This run uses the IHP SG13G2 PDK with a modified .lib file. The gates' delay, capacitance and power values were changed, so the results differ from those of the original IHP SG13G2. The other PDK files (.lef, .gds, wire RC) are unchanged.

==> src/rtl/wb_commit_queue.sv <==
// In-order dual-issue writeback buffer feeding a dual-write-port register file.
// Optional same-cycle bypass when empty: define WBQ_BYPASS_EN.
module wb_commit_queue #(
  parameter int DEPTH = 8,
  parameter int XLEN  = 32
) (
  input  logic                     clk,
  input  logic                     rst,
  input  logic                     in_valid0,
  input  logic                     in_valid1,
  input  logic [4:0]               in_rd0,
  input  logic [4:0]               in_rd1,
  input  logic [XLEN-1:0]          in_data0,
  input  logic [XLEN-1:0]          in_data1,
  input  logic                     in_we0,
  input  logic                     in_we1,
  output logic                     in_ready,
  input  logic                     drain_en,
  output logic [4:0]               rd1,
  output logic [XLEN-1:0]          wb_data1,
  output logic                     wb_we1,
  output logic [4:0]               rd2,
  output logic [XLEN-1:0]          wb_data2,
  output logic                     wb_we2,
  input  logic [4:0]               rs1,
  input  logic [4:0]               rs2,
  input  logic [4:0]               rs3,
  input  logic [4:0]               rs4,
  output logic                     pend1,
  output logic                     pend2,
  output logic                     pend3,
  output logic                     pend4,
  output logic [$clog2(DEPTH):0]   count
);

  localparam int AW = $clog2(DEPTH);
  localparam int CW = AW + 1;

  typedef logic [AW-1:0] ptr_t;

  logic [4:0]      rd_mem   [DEPTH];
  logic [XLEN-1:0] data_mem [DEPTH];

  ptr_t          head, tail;
  ptr_t          head_p1, tail_p1;
  logic [CW-1:0] count_q;

  logic       keep0, keep1;
  logic       bypass;
  logic       enq_en;
  logic [1:0] enq_n, deq_n;

  assign head_p1 = head + 1'b1;
  assign tail_p1 = tail + 1'b1;

  // Slots that do not write a real register never occupy an entry.
  assign keep0 = in_valid0 & in_we0 & (in_rd0 != 5'd0);
  assign keep1 = in_valid1 & in_we1 & (in_rd1 != 5'd0);

  assign in_ready = (count_q <= CW'(DEPTH - 2));
  assign count    = count_q;

`ifdef WBQ_BYPASS_EN
  assign bypass = drain_en & (count_q == '0);
`else
  assign bypass = 1'b0;
`endif

  assign enq_en = in_ready & ~bypass;
  assign enq_n  = enq_en ? ({1'b0, keep0} + {1'b0, keep1}) : 2'd0;

  always_comb begin
    // NOTE: every always_comb output gets a default first so no path leaves it unassigned (no latch).
    deq_n = 2'd0;
    if (drain_en) begin
      if (count_q >= CW'(2))      deq_n = 2'd2;
      else if (count_q == CW'(1)) deq_n = 2'd1;
    end
  end

  // Older entry on port 2, younger on port 1: the register file favours port 1.
  always_comb begin
    wb_we1   = 1'b0;
    wb_we2   = 1'b0;
    rd1      = '0;
    rd2      = '0;
    wb_data1 = '0;
    wb_data2 = '0;
    if (drain_en) begin
      if (bypass) begin
        if (keep0 && keep1) begin
          wb_we2 = 1'b1; rd2 = in_rd0; wb_data2 = in_data0;
          wb_we1 = 1'b1; rd1 = in_rd1; wb_data1 = in_data1;
        end else if (keep0) begin
          wb_we1 = 1'b1; rd1 = in_rd0; wb_data1 = in_data0;
        end else if (keep1) begin
          wb_we1 = 1'b1; rd1 = in_rd1; wb_data1 = in_data1;
        end
      end else if (count_q >= CW'(2)) begin
        wb_we2 = 1'b1; rd2 = rd_mem[head];    wb_data2 = data_mem[head];
        wb_we1 = 1'b1; rd1 = rd_mem[head_p1]; wb_data1 = data_mem[head_p1];
      end else if (count_q == CW'(1)) begin
        wb_we1 = 1'b1; rd1 = rd_mem[head];    wb_data1 = data_mem[head];
      end
    end
  end

  // An entry is live when its distance from head is below count.
  logic [4:0] rs_vec   [4];
  logic [3:0] pend_vec;

  assign rs_vec[0] = rs1;
  assign rs_vec[1] = rs2;
  assign rs_vec[2] = rs3;
  assign rs_vec[3] = rs4;

  always_comb begin
    pend_vec = '0;
    for (int j = 0; j < 4; j++) begin
      for (int i = 0; i < DEPTH; i++) begin
        if (({1'b0, ptr_t'(ptr_t'(i) - head)} < count_q) &&
            (rd_mem[i] == rs_vec[j]) && (rs_vec[j] != 5'd0))
          pend_vec[j] = 1'b1;
      end
    end
  end

  assign pend1 = pend_vec[0];
  assign pend2 = pend_vec[1];
  assign pend3 = pend_vec[2];
  assign pend4 = pend_vec[3];

  always_ff @(posedge clk or posedge rst) begin
    // NOTE: state registers use non-blocking assignments so every flop samples pre-edge values.
    if (rst) begin
      head    <= '0;
      tail    <= '0;
      count_q <= '0;
    end else begin
      head    <= head + ptr_t'(deq_n);
      tail    <= tail + ptr_t'(enq_n);
      count_q <= count_q + CW'(enq_n) - CW'(deq_n);
    end
  end

  // NOTE: the storage array has no reset; occupancy is defined solely by head/count.
  always_ff @(posedge clk) begin
    if (enq_en) begin
      if (keep0 || keep1) begin
        rd_mem[tail]   <= keep0 ? in_rd0   : in_rd1;
        data_mem[tail] <= keep0 ? in_data0 : in_data1;
      end
      if (keep0 && keep1) begin
        rd_mem[tail_p1]   <= in_rd1;
        data_mem[tail_p1] <= in_data1;
      end
    end
  end

endmodule

==> config.mk <==
export PLATFORM = ihp-sg13g2
export DESIGN_NAME = wb_commit_queue
export DESIGN_NICKNAME = d
export VERILOG_FILES = /design/src/rtl/wb_commit_queue.sv
export SDC_FILE = /design/constraint.sdc
export NUM_CORES = 1
export LEC_CHECK = 0
export ABC_AREA = 1
export BUFFER_PORTS_ARGS = -buffer_cell sg13g2_buf_4
export CORE_UTILIZATION = 49
export CTS_CLUSTER_SIZE = 5
export DETAILED_ROUTE_END_ITERATION = 6
export GPL_TIMING_DRIVEN = 0
export HOLD_SLACK_MARGIN = 0.06
export LIB_FILES = /design/modified/sg13g2_stdcell_typ_1p20V_25C.lib
export PLACE_DENSITY = 0.68
export SYNTH_ARGS = -nofsm -noshare
export SYNTH_HDL_FRONTEND = slang
export SYNTH_SLANG_ARGS = --single-unit
==> constraint.sdc <==
create_clock -name clk -period 2.5 [get_ports clk]
set_input_delay 0.25 -clock clk [delete_from_list [all_inputs] [get_ports clk]]
set_output_delay 0.25 -clock clk [all_outputs]
set_load 0.05 [all_outputs]
==> ihp-sg13g2_excerpts/config.mk <==
# Excerpt of ihp-sg13g2/config.mk
# A value set with ?= is a default, which the design's own settings replace.
export DONT_USE_CELLS += \
sg13g2_lgcp_1 \
sg13g2_sighold \
sg13g2_slgcp_1 \
sg13g2_dfrbp_2
export IO_PLACER_V ?= Metal2
export IO_PLACER_H ?= Metal3
export CORE_MARGIN ?= 17.5
export PLACE_DENSITY ?= 0.65
export MIN_ROUTING_LAYER    ?= Metal2
export MAX_ROUTING_LAYER    ?= Metal5
==> ihp-sg13g2_excerpts/tech.lef <==
# Excerpt of ihp-sg13g2/lef/sg13g2_tech.lef
LAYER Metal1
  TYPE ROUTING ;
  DIRECTION HORIZONTAL ;
  PITCH 0.42 ;
  WIDTH 0.16 ;
END Metal1
LAYER Metal2
  TYPE ROUTING ;
  DIRECTION VERTICAL ;
  PITCH 0.48 ;
  WIDTH 0.20 ;
END Metal2
LAYER Metal3
  TYPE ROUTING ;
  DIRECTION HORIZONTAL ;
  PITCH 0.42 ;
  WIDTH 0.20 ;
END Metal3
LAYER Metal4
  TYPE ROUTING ;
  DIRECTION VERTICAL ;
  PITCH 0.48 ;
  WIDTH 0.20 ;
END Metal4
LAYER Metal5
  TYPE ROUTING ;
  DIRECTION HORIZONTAL ;
  PITCH 0.42 ;
  WIDTH 0.20 ;
END Metal5
# Excerpt of ihp-sg13g2/lef/sg13g2_stdcell.lef
SITE CoreSite
  CLASS CORE ;
  SIZE 0.48 BY 3.78 ;
END CoreSite
==> ihp-sg13g2_excerpts/setRC.tcl <==
# Excerpt of ihp-sg13g2/setRC.tcl
# Resistance in kohm and capacitance in pF, per um of wire. Final timing uses extracted values instead.
set_layer_rc -layer Metal2 -resistance 2.53519E-03 -capacitance 1.69121E-04
set_layer_rc -layer Metal3 -resistance 1.54329E-03 -capacitance 1.82832E-04
set_layer_rc -layer Metal4 -resistance 6.31424E-04 -capacitance 1.66454E-04
set_layer_rc -layer Metal5 -resistance 6.84051E-04 -capacitance 8.57431E-05
set_wire_rc -signal -resistance 2.07259E-03 -capacitance 1.73072E-04
set_wire_rc -clock -resistance 2.48603E-03 -capacitance 1.44812E-04
==> ihp-sg13g2_excerpts/modified/cells.lib <==
/* modified .lib (not the original values) */
/* Excerpt of the modified library that the flow read. It holds, for a selection of cell families,
   the type with the most total area after synthesis of the first run. It also covers part of the
   worst setup path after synthesis of the first run. Delay tables are given for some arcs of that
   path, cut to the rows and columns near its slews and loads. The other tables are samples, cut to
   their first index points. Everything else is left out. */
/* /design/modified/sg13g2_stdcell_typ_1p20V_25C.lib (modified) */
library (sg13g2_stdcell_typ_1p20V_25C) {
  delay_model : table_lookup;
  capacitive_load_unit (1,pf);
  leakage_power_unit : "1pW";
  time_unit : "1ns";
  voltage_unit : "1V";
  nom_voltage : 1.2;
  power_lut_template (POWER_7x7ds1) {
    variable_1 : input_transition_time;
    variable_2 : total_output_net_capacitance;
  }
  lu_table_template (TIMING_DELAY_7x7ds1) {
    variable_1 : input_net_transition;
    variable_2 : total_output_net_capacitance;
  }
  power_lut_template (passive_POWER_7x1ds1) {
    variable_1 : input_transition_time;
  }
  cell (sg13g2_a21oi_1) {
    area : 9.072;
    cell_leakage_power : 146.531;
    pin (Y) {
      direction : "output";
      function : "!((A1*A2)+B1)";
      timing () {
        related_pin : "A1";
        timing_sense : negative_unate;
        timing_type : combinational;
        cell_rise (TIMING_DELAY_7x7ds1) {
          index_1 ("0.0186, 0.0966");
          index_2 ("0.001, 0.0234, 0.039");
          values ( \
            "0.07834, 0.298434, 0.448789", \
            "0.121322, 0.352641, 0.503704" \
          );
        }
      }
    }
    pin (A1) {
      direction : "input";
      capacitance : 0.00352629;
    }
    pin (A2) {
      direction : "input";
      capacitance : 0.0035679;
    }
    pin (B1) {
      direction : "input";
      capacitance : 0.0033676;
    }
  }
  cell (sg13g2_and3_1) {
    area : 12.7008;
    cell_leakage_power : 203.86;
    pin (X) {
      direction : "output";
      function : "(A*B*C)";
      timing () {
        related_pin : "A";
        timing_sense : positive_unate;
        timing_type : combinational;
        cell_rise (TIMING_DELAY_7x7ds1) {
          index_1 ("0.0186, 0.0966, 0.174");
          index_2 ("0.001, 0.0234, 0.039");
          values ( \
            "0.140245, 0.258192, 0.326775", \
            "0.189852, 0.308596, 0.377628", \
            "0.225964, 0.347103, 0.416169" \
          );
        }
      }
    }
    pin (A) {
      direction : "input";
      capacitance : 0.00339786;
    }
    pin (B) {
      direction : "input";
      capacitance : 0.00336931;
    }
    pin (C) {
      direction : "input";
      capacitance : 0.00338012;
    }
  }
  cell (sg13g2_buf_16) {
    area : 45.36;
    cell_leakage_power : 1939.55;
    pin (X) {
      direction : "output";
      function : "A";
    }
    pin (A) {
      direction : "input";
      capacitance : 0.0161974;
    }
  }
  cell (sg13g2_buf_2) {
    area : 9.072;
    pin (X) {
      direction : "output";
      function : "A";
      timing () {
        related_pin : "A";
        timing_sense : positive_unate;
        timing_type : combinational;
        cell_fall (TIMING_DELAY_7x7ds1) {
          index_1 ("0.0186, 0.0966, 0.174");
          index_2 ("0.001, 0.0468");
          values ( \
            "0.0799725, 0.160564", \
            "0.127501, 0.209795", \
            "0.158748, 0.243538" \
          );
        }
      }
    }
    pin (A) {
      direction : "input";
      capacitance : 0.0024883;
    }
  }
  cell (sg13g2_buf_4) {
    area : 14.5152;
    pin (X) {
      direction : "output";
      function : "A";
      timing () {
        related_pin : "A";
        timing_sense : positive_unate;
        timing_type : combinational;
        cell_rise (TIMING_DELAY_7x7ds1) {
          index_1 ("0.174, 0.3294, 0.6408");
          index_2 ("0.001, 0.0936");
          values ( \
            "0.18611, 0.289948", \
            "0.243681, 0.354548", \
            "0.328021, 0.450138" \
          );
        }
      }
    }
    pin (A) {
      direction : "input";
      capacitance : 0.00351704;
    }
  }
  cell (sg13g2_dfrbpq_1) {
    area : 48.9888;
    cell_leakage_power : 663.671;
    pin (Q) {
      direction : "output";
      function : "IQ";
      timing () {
        related_pin : "CLK";
        timing_sense : non_unate;
        timing_type : rising_edge;
        cell_rise (TIMING_DELAY_7x7ds1) {
          index_1 ("0.0186, 0.0966, 0.174");
          index_2 ("0.0234, 0.039, 0.0648");
          values ( \
            "0.23928, 0.286062, 0.363681", \
            "0.280478, 0.327385, 0.404618", \
            "0.30807, 0.354965, 0.432186" \
          );
        }
      }
    }
    pin (CLK) {
      direction : "input";
      capacitance : 0.00307434;
      internal_power () {
        rise_power (passive_POWER_7x1ds1) {
          index_1 ("0.0186, 0.0966");
          values ( \
            "0.0129248, 0.0124728" \
          );
        }
      }
    }
    pin (D) {
      direction : "input";
      capacitance : 0.00157578;
    }
    pin (RESET_B) {
      direction : "input";
      capacitance : 0.00564619;
    }
    ff (IQ,IQN) {
      clear : "RESET_B'";
      clocked_on : "CLK";
      next_state : "D";
    }
  }
  cell (sg13g2_inv_1) {
    area : 5.4432;
    cell_leakage_power : 145.537;
    pin (Y) {
      direction : "output";
      function : "!(A)";
      timing () {
        related_pin : "A";
        timing_sense : negative_unate;
        timing_type : combinational;
        cell_rise (TIMING_DELAY_7x7ds1) {
          index_1 ("0.0186, 0.0966, 0.174");
          index_2 ("0.001, 0.0234");
          values ( \
            "0.0207703, 0.0857459", \
            "0.0402317, 0.128653", \
            "0.0499539, 0.16264" \
          );
        }
      }
      internal_power () {
        related_pin : "A";
        rise_power (POWER_7x7ds1) {
          index_1 ("0.0186, 0.0966");
          index_2 ("0.001, 0.0234, 0.039");
          values ( \
            "0.00194351, 0.00249924, 0.0024916", \
            "0.00194294, 0.00218989, 0.00228801" \
          );
        }
      }
    }
    pin (A) {
      direction : "input";
      capacitance : 0.00286745;
    }
  }
  cell (sg13g2_nand2_1) {
    area : 7.2576;
    cell_leakage_power : 90.1826;
    pin (Y) {
      direction : "output";
      function : "!(A*B)";
      timing () {
        related_pin : "A";
        timing_sense : negative_unate;
        timing_type : combinational;
        cell_rise (TIMING_DELAY_7x7ds1) {
          index_1 ("0.0186, 0.0966");
          index_2 ("0.001, 0.0234");
          values ( \
            "0.0379391, 0.145057", \
            "0.0729884, 0.216287" \
          );
        }
      }
    }
    pin (A) {
      direction : "input";
      capacitance : 0.00274163;
    }
    pin (B) {
      direction : "input";
      capacitance : 0.00282921;
    }
  }
  cell (sg13g2_nor2_1) {
    area : 7.2576;
    cell_leakage_power : 125.214;
    pin (Y) {
      direction : "output";
      function : "!(A+B)";
      timing () {
        related_pin : "B";
        timing_sense : negative_unate;
        timing_type : combinational;
        cell_fall (TIMING_DELAY_7x7ds1) {
          index_1 ("0.0186, 0.0966, 0.174");
          index_2 ("0.001, 0.0234, 0.039");
          values ( \
            "0.0201836, 0.0678414, 0.0995541", \
            "0.0397408, 0.110199, 0.144616", \
            "0.0501801, 0.141824, 0.182333" \
          );
        }
      }
      internal_power () {
        related_pin : "B";
        rise_power (POWER_7x7ds1) {
          index_1 ("0.0186, 0.0966");
          index_2 ("0.001, 0.0234, 0.039");
          values ( \
            "0.00240467, 0.00285444, 0.00285714", \
            "0.00231487, 0.00258177, 0.00262" \
          );
        }
      }
    }
    pin (A) {
      direction : "input";
      capacitance : 0.00279743;
    }
    pin (B) {
      direction : "input";
      capacitance : 0.00268554;
    }
  }
  cell (sg13g2_nor2_2) {
    area : 10.8864;
    pin (Y) {
      direction : "output";
      function : "!(A+B)";
      timing () {
        related_pin : "B";
        timing_sense : negative_unate;
        timing_type : combinational;
        cell_rise (TIMING_DELAY_7x7ds1) {
          index_1 ("0.0186, 0.0966");
          index_2 ("0.039, 0.0648");
          values ( \
            "0.133377, 0.20218", \
            "0.165531, 0.234816" \
          );
        }
      }
    }
    pin (A) {
      direction : "input";
      capacitance : 0.00533905;
    }
    pin (B) {
      direction : "input";
      capacitance : 0.00515597;
    }
  }
  cell (sg13g2_nor3_1) {
    area : 9.072;
    pin (Y) {
      direction : "output";
      function : "!(A+B+C)";
      timing () {
        related_pin : "A";
        timing_sense : negative_unate;
        timing_type : combinational;
        cell_rise (TIMING_DELAY_7x7ds1) {
          index_1 ("0.0186, 0.0966, 0.174");
          index_2 ("0.039, 0.0648");
          values ( \
            "0.379171, 0.586527", \
            "0.404756, 0.612839", \
            "0.424916, 0.63307" \
          );
        }
      }
    }
    pin (A) {
      direction : "input";
      capacitance : 0.0027701;
    }
    pin (B) {
      direction : "input";
      capacitance : 0.00278048;
    }
    pin (C) {
      direction : "input";
      capacitance : 0.00266686;
    }
  }
  cell (sg13g2_o21ai_1) {
    area : 9.072;
    cell_leakage_power : 179.829;
    pin (Y) {
      direction : "output";
      function : "!((A1+A2)*B1)";
      timing () {
        related_pin : "A1";
        timing_sense : negative_unate;
        timing_type : combinational;
        cell_rise (TIMING_DELAY_7x7ds1) {
          index_1 ("0.0186, 0.0966, 0.174");
          index_2 ("0.001, 0.0234, 0.039");
          values ( \
            "0.0641678, 0.214682, 0.317745", \
            "0.0915344, 0.245791, 0.349125", \
            "0.109329, 0.272414, 0.376127" \
          );
        }
      }
    }
    pin (A1) {
      direction : "input";
      capacitance : 0.00364127;
    }
    pin (A2) {
      direction : "input";
      capacitance : 0.00360785;
    }
    pin (B1) {
      direction : "input";
      capacitance : 0.0034664;
    }
  }
  cell (sg13g2_tiehi) {
    area : 7.2576;
    cell_leakage_power : 109.745;
    pin (L_HI) {
      direction : "output";
      function : "1";
    }
  }
  cell (sg13g2_xor2_1) {
    area : 14.5152;
    cell_leakage_power : 388.116;
    pin (X) {
      direction : "output";
      function : "(A^B)";
      timing () {
        related_pin : "A";
        timing_sense : non_unate;
        timing_type : combinational;
        cell_rise (TIMING_DELAY_7x7ds1) {
          index_1 ("0.0186, 0.0966, 0.174");
          index_2 ("0.001, 0.0234");
          values ( \
            "0.0886766, 0.287907", \
            "0.131883, 0.337888", \
            "0.158324, 0.379961" \
          );
        }
      }
    }
    pin (A) {
      direction : "input";
      capacitance : 0.00654961;
    }
    pin (B) {
      direction : "input";
      capacitance : 0.0058546;
    }
  }
}
The following results are with the modified .lib, not the original.
======== Use of the excerpt's cells after synthesis of the first run ========
cells by type
  cell type         count  area (um^2)
  dfrbpq_1          306    14990.6
  nor2_1            706    5123.9
  inv_1             535    2912.1
  a21oi_1           317    2875.8
  o21ai_1           276    2503.9
  xor2_1            149    2162.8
  buf_16            45     2041.2
  nor2_2            171    1861.6
  nor3_1            125    1134.0
  buf_4             67     972.5
  buf_2             60     544.3
  and3_1            30     381.0
  nand2_1           44     319.3
  tiehi             1      7.3
  other types (17)  552    6475.3
  total             3384   44305.5

======== Slew, load and delay along the worst setup path after synthesis of the first run ========
No wires, ideal clock.
launch
  path kind ............................... reg-to-output
  clock arrival at the launching flip-flop .. 0.0000 ns
arc by arc
  cell type  arc     edge in and out  slew at the input (ns)  fanout  output load (pF)  arc delay (ns)  output arrival (ns)
  dfrbpq_1   CLK->Q  rise->rise       0.0000                  2       0.0537            0.3204          0.3204
  buf_4      A->X    rise->rise       0.2424                  7       0.0269            0.2414          0.5618
  nor2_1     A->Y    rise->fall       0.0695                  3       0.0082            0.0582          0.6199
  inv_1      A->Y    fall->rise       0.0417                  2       0.0080            0.0491          0.6690
  nor2_1     B->Y    rise->fall       0.0450                  1       0.0050            0.0367          0.7057
  nor2_2     B->Y    fall->rise       0.0325                  4       0.0591            0.1928          0.8985
  inv_1      A->Y    rise->fall       0.2367                  3       0.0127            0.1182          1.0167
  buf_8      A->X    fall->fall       0.0859                  10      0.0378            0.1419          1.1586
  buf_2      A->X    fall->fall       0.0415                  10      0.0282            0.1421          1.3006
  nor3_1     A->Y    fall->rise       0.0727                  1       0.0500            0.4855          1.7862
at the end point
  data arrival time ....................... 1.7862 ns
  data required time ...................... 2.2500 ns
  setup slack ............................. 0.4638 ns

The following results are with the modified .lib, not the original.
==> results of run 1 <==
## where the power goes
part | switching (mW) | internal (mW)
clock network | 2.07 | 7.10
logic | 12.9 | 14.4
registers | 0.999 | 11.7
total | 16.0 | 33.2
## registers in the layout, summed over array words and instances (netlist names)
register and cells:
rd_mem 40, tail 3, head 3, count 4, data_mem 256
## timing repair
| item | in CTS | in global routing |
|---|---|---|
| hold buffers | 2 | 0 |
| pin swaps | 56 | 80 |
| setup buffers | 49 | 47 |
| endpoints found under the setup margin | 360 | 296 |
| hold endpoints to repair | 4 | 0 |
| resized for setup | 617 | 206 |
| gates cloned | 0 | 0 |
## cells in the mapped netlist (all sizes together)
library cell	count
nor2	877
inv	574
a21oi	323
dfrbpq	306
buf	296
o21ai	276
a22oi	201
xor2	149
nor3	141
nor4	88
nand2	44
nor2b	43
and3	30
xnor2	16
nand3	14
nand3b	3
and2	1
nand2b	1
tiehi	1
## critical path, stage by stage (launching register included)
cell	delay [ns]
dfrbpq_2	0.26
buf_1	0.14
nor2_2	0.04
buf_8	0.13
buf_2	0.19
buf_8	0.19
a22oi_1	0.21
nand2_1	0.18
nor2_1	0.09
nor2_1	0.07
a21oi_2	0.20
inv_2	0.07
buf_8	0.12
## layout make-up
cell class	count	area (um2)
inverter	574	3380
fill	4357	28400
buffer	293	6450
timing repair buffer	491	8830
multi-input combinational	2207	21700
clock buffer	82	3690
sequential	306	15000
tie	296	2150
clock inverter	1	10.9
## path summary, 6_finish.rpt
kind / start / end / slack (ns) / cells after the start
max: head[1] / wb_data1[22] / -0.07 / 12
min: rst / tail[1] / 0.11 / 2
max reg2reg: count[2] / data_mem[5][22] / 0 / 18
min reg2reg: data_mem[2][4] / data_mem[2][4] / 0.34 / 2
max in group asynchronous: rst / count[3] / 1.93 / 3
min in group clk: in_data1[5] / data_mem[1][5] / 0.12 / 5
## per-stage QoR
step                      cells  hold slack (ns)
final                      4250            0.108
after global routing       4250           0.0707
after CTS                  4208           0.0686
after detailed placement   4077            0.319
after global placement     3840            0.317
after floorplan            3679            0.301
## logic make-up (layout without fill, tap and decap cells)
| kind of cell | after synthesis | count (layout) | synth area share [%] |
|---|---|---|---|
| other | 1 | 296 | 0.0164 |
| flip-flops | 306 | 306 | 33.8 |
| AND/OR/NAND/NOR | 1242 | 1242 | 24.0 |
| AO/OA/AOI/OAI | 800 | 800 | 17.3 |
| XOR/XNOR | 165 | 165 | 5.41 |
| buffers and inverters | 870 | 1441 | 19.4 |
## metal layers
layer | vias to the layer above | routed length [um] | global-route usage, %
Metal3 | 2605 | 81100 | 33.8
Metal5 | - | 4300 | 1.04
Metal1 | 12500 | - | -
Metal4 | 309 | 29700 | 6.27
Metal2 | 13000 | 71400 | 44.4
==> out/metrics.yaml, run 1 <==
violations: "fanout limit, setup timing"
die_h_um: 336
path_clk_slew_ns: 0.03
hold_path_class: "in -> async"
ios: 186
grtUsageTotal_pct: 21.0
mostFrequentLayoutCells: "nor2_1 (644), inv_1 (521), a21oi_1 (304), dfrbpq_1 (304), tiehi (296)"
ys_ff_latch: 306
layout.nets: 4349
cts_buffers: 79
final_core_util_pct: 68.3
cts_root_buffer: "buf_16"
syn_area_per_cell_um2: 13.1
vias: 28400
post_dp_cell_area_um2: 50500
arrival_ns: 2.32
synthesis.area_um2: 44300
worst_setup_path_start_kind: "flip-flop"
slew_headroom_pct: 76.5
clock_latency_ns: 0.43
status: "finished with violations"
yosysTopAreaCellShare_pct: 33.8
place_ws_ns: -1.48
fin_crit_sh_pct: 103
diodes: 0
dpl.hpwl_um: 140000
place_congestion: 0.553
start_util_pct: 49.5
drcViolationCount: 0
layout.cell_area.non_filler_um2: 61200
h-tree-depth: 4
antenna_found_initial: 0
drv_slew: 0
worst_slack_ns: -0.0740
die_area_um2: 113000
drv_cap: 0
grt_max_degree: 17
worst_pin_slew_ns: 0.590
cts_tree: "built"
synth.largest_area_cell: "dfrbpq_1"
drtAntennaViolNets: 0
syn2layout_area_growth_pct: 38.1
powerDensity_nw_per_um2: 804
vias_per_cell: 6.69
drv_fanout: 1
vdd_drop_max_uv: 10500
synthCells: 3384
wl_per_cell_um: 43.9
crit_type: "reg -> out"
timing_hold_violations_final: 0
drt-total-wl_um: 187000
die_x_um: 336
layout_commonest_cell: "nor2_1"
synth.distinct_cells: 31
rsz0062_at_grt: "yes"
synth_area_leaders: "dfrbpq_1 (34%), nor2_1 (12%), inv_1 (6.6%)"
grt_overflow_total: 0
clk_path_buf_depth: 3
power_mw: 49.2
grt_pass1_vias: 25800
setup_viol: 7
fin_crit_ns: 2.57
fin_tns_setup_ns: -0.220
leakage_nw: 4040
drtPass1Iterations: 6
clock.fmax_mhz: 388
path_max_fanout: 8
grt_pass1_wl_um: 247000
taps: 0
fin_skew_ns: 0.00826
clkSinkCount: 306
yosysSeqAreaShare_pct: 33.8
drive_gt1_share_pct: 25.4
drt_iter0_drc: 3682
rows: 79
port-buffer-count: 161
worst_setup_path_end_kind: "primary output"
cp.required_ns: 2.25
yosys_warnings: 1
core-area_um2: 89600
Note: power is estimated with default switching activity, not from simulation.
==> run 2, diff against run 1 <==
--- a/config.mk
+++ b/config.mk
@@ -14,6 +14,7 @@
 export HOLD_SLACK_MARGIN = 0.06
 export LIB_FILES = /design/modified/sg13g2_stdcell_typ_1p20V_25C.lib
 export PLACE_DENSITY = 0.68
+export SETUP_SLACK_MARGIN = 0.5
 export SYNTH_ARGS = -nofsm -noshare
 export SYNTH_HDL_FRONTEND = slang
 export SYNTH_SLANG_ARGS = --single-unit
The following results are with the modified .lib, not the original.
==> run 2 against run 1 <==
  * The flow still finishes with violations (fanout limit, setup timing)
  * Fmax is 5.9% lower
  * Die area stayed put
  * Global-route usage increased by 0.76 points
  * Total power up 9.7%
  * Register-to-register slack worse by 0.22 ns
  * First-iteration DRC count is 17% higher
  * Critical path type unchanged
  * Largest cell class unchanged
==> out/metrics.yaml, run 2 (synthesized netlist as in run 1, its figures left out) <==
cp_cell_sequence: "buf_8 > inv_8 > nor2_2 > buf_8 > buf_16 > buf_16 > buf_16 > buf_16 > buf_16 > a22oi_1 > a22oi_1 > inv_1 > nor2_1 > nor2_1 > inv_1 > buf_8"
drt-total-wl_um: 207000  # +11%
rsz0062_at_grt: "yes"
vias: 31000  # +9.1%
wl_metal3_um: 84500  # +4.1%
vias_per_cell: 7.10  # +6.2%
place_congestion: 0.553  # unchanged
path_max_fanout: 5  # -3
slew_headroom_pct: 79.5  # +3.1 points
layout_commonest_cell: "nor2_1"
highest_layer: "Metal5"
cts_buffers: 79  # unchanged
ios: 186  # unchanged
final_cells: 4370  # +2.8%
diodes: 0  # unchanged
fin_skew_ns: 0.0132  # +0.00496 ns
critPathMostFrequentCell: "buf_16"
path_buf_inv: 11  # +5
status: "finished with violations"
dpl.hpwl_um: 140000  # unchanged
drv_cap: 0  # unchanged
hold_ws_ns: 0.122  # +0.0141 ns
largest_reg_flops: 256  # unchanged
drv_fanout: 1  # unchanged
worst_slack_ns: -0.234  # -0.160 ns
path_clk_slew_ns: 0.03  # about the same
place_inst: 4077  # unchanged
rows: 79  # unchanged
cts_root_buffer: "buf_16"
wl_per_cell_um: 47.4  # +7.9%
arrival_ns: 2.48  # +0.16 ns
mostFrequentLayoutCells: "nor2_1 (582), inv_1 (494), buf_16 (312), dfrbpq_1 (303), tiehi (296)"
wl_metal4_um: 40100  # +35%
drtPass1Iterations: 7  # +1
fin_crit_ns: 2.73  # +0.160 ns
place_ws_ns: -1.48  # unchanged
grt_pass1_vias: 26800  # +4.0%
crit_type: "reg -> out"
powerDensity_nw_per_um2: 804  # about the same
syn2layout_area_growth_pct: 51.4
hold_path_class: "in -> async"
layout.cell_area.non_filler_um2: 67100  # +9.6%
drt_iter0_drc: 4314  # +17%
cp.required_ns: 2.25  # about the same
h-tree-depth: 4  # unchanged
fin_tns_setup_ns: -4.67  # -4.44 ns
critical-path-top-delay-family: "buffers and inverters"
violations: "fanout limit, setup timing"
worst_pin_slew_ns: 0.514  # -0.0766 ns
start_util_pct: 49.5  # unchanged
grt_pass1_wl_um: 257000  # +4.0%
regMostFlops: "data_mem"
grtUsageTotal_pct: 21.8  # +0.76 points
die_x_um: 336  # unchanged
clk_path_buf_depth: 3  # unchanged
worst_setup_path_start_kind: "flip-flop"
antenna_found_initial: 1  # +1
port-buffer-count: 161  # unchanged
vdd_drop_max_uv: 28700  # +170%
post_dp_cell_area_um2: 50500  # unchanged
max_stage_delay_ns: 0.38  # +0.12 ns
die_area_um2: 113000  # unchanged
drtAntennaViolNets: 0  # unchanged
taps: 0  # unchanged
final_core_util_pct: 74.9  # +6.6 points
drcViolationCount: 0  # unchanged
core-area_um2: 89600  # unchanged
clock_latency_ns: 0.43  # about the same
clock.fmax_mhz: 366  # -5.9%
fin_crit_sh_pct: 109  # +6.4 points
grt_overflow_total: 0  # unchanged
metal2_length_um: 76300  # +6.9%
timing_hold_violations_final: 0  # unchanged
critPathSlowestCell: "a22oi_1"
power_mw: 53.9  # +9.7%
worst_setup_path_end_kind: "primary output"
layout.nets: 4469  # +2.8%
drive_gt1_share_pct: 30.0  # +4.7 points
grt_max_degree: 17  # unchanged
cts_tree: "built"
leakage_nw: 3740  # -7.3%
die_h_um: 336  # unchanged
setup_viol: 44  # +37
clkSinkCount: 306  # unchanged
drv_slew: 0  # unchanged
==> run 2: layer usage <==
metal   vias to the layer above  GRT usage [%]
Metal1                    12800              -
Metal2                    14200           45.8
Metal3                     3435           34.1
Metal4                      621           7.69
Metal5                        -           1.13
==> run 2: where the power goes <==
group	switching [mW]	internal, mW
sequential	1.09	11.7
combinational	14.3	17.6
clock	2.11	7.11
total	17.5	36.4
==> run 2: final timing paths <==
path / to / cells past startpoint / start / slack [ns]
min in group clk: data_mem[2][4] / 5 / in_data1[4] / 0.13
max in group asynchronous: head[2] / 3 / rst / 1.90
hold / removal: tail[1] / 2 / rst / 0.12
setup reg to reg: count[2] / 27 / count[2] / -0.22
hold reg to reg: data_mem[4][9] / 2 / data_mem[4][9] / 0.33
setup / recovery: wb_data1[27] / 16 / head[1] / -0.23
==> run 2: layout make-up <==
class / instances / area [um2]
Sequential cell: 306 / 15000
Inverter: 574 / 3520
Tie cell: 296 / 2150
Clock buffer: 82 / 3690
Timing Repair Buffer: 608 / 13200
Fill cell: 3523 / 22500
Multi-Input combinational cell: 2207 / 22300
Clock inverter: 1 / 10.9
Buffer: 296 / 7200
==> run 2: worst register-to-register path, stage delays in order, from the launching register on <==
cell and delay, ns:
dfrbpq_2 0.20, buf_8 0.10, buf_16 0.10, nor2_2 0.08, inv_2 0.06, nor4_2 0.16
buf_1 0.15, buf_1 0.10, buf_1 0.10, buf_1 0.11, buf_1 0.10, buf_1 0.09
buf_1 0.10, buf_1 0.11, buf_1 0.10, buf_1 0.09, buf_1 0.09, buf_2 0.10
buf_2 0.09, buf_2 0.11, buf_8 0.10, nor3_2 0.03, nor2_2 0.05, nor2_2 0.06
inv_2 0.04, nor2_2 0.03, nor3_2 0.06, nor2b_1 0.05
==> run 2: repair_timing <==
item	in CTS	in global routing
setup buffers	133	75
pin swaps	121	165
gates resized for setup	955	375
hold endpoints to repair	4	0
hold buffers	2	0
endpoints found under the setup margin	379	344
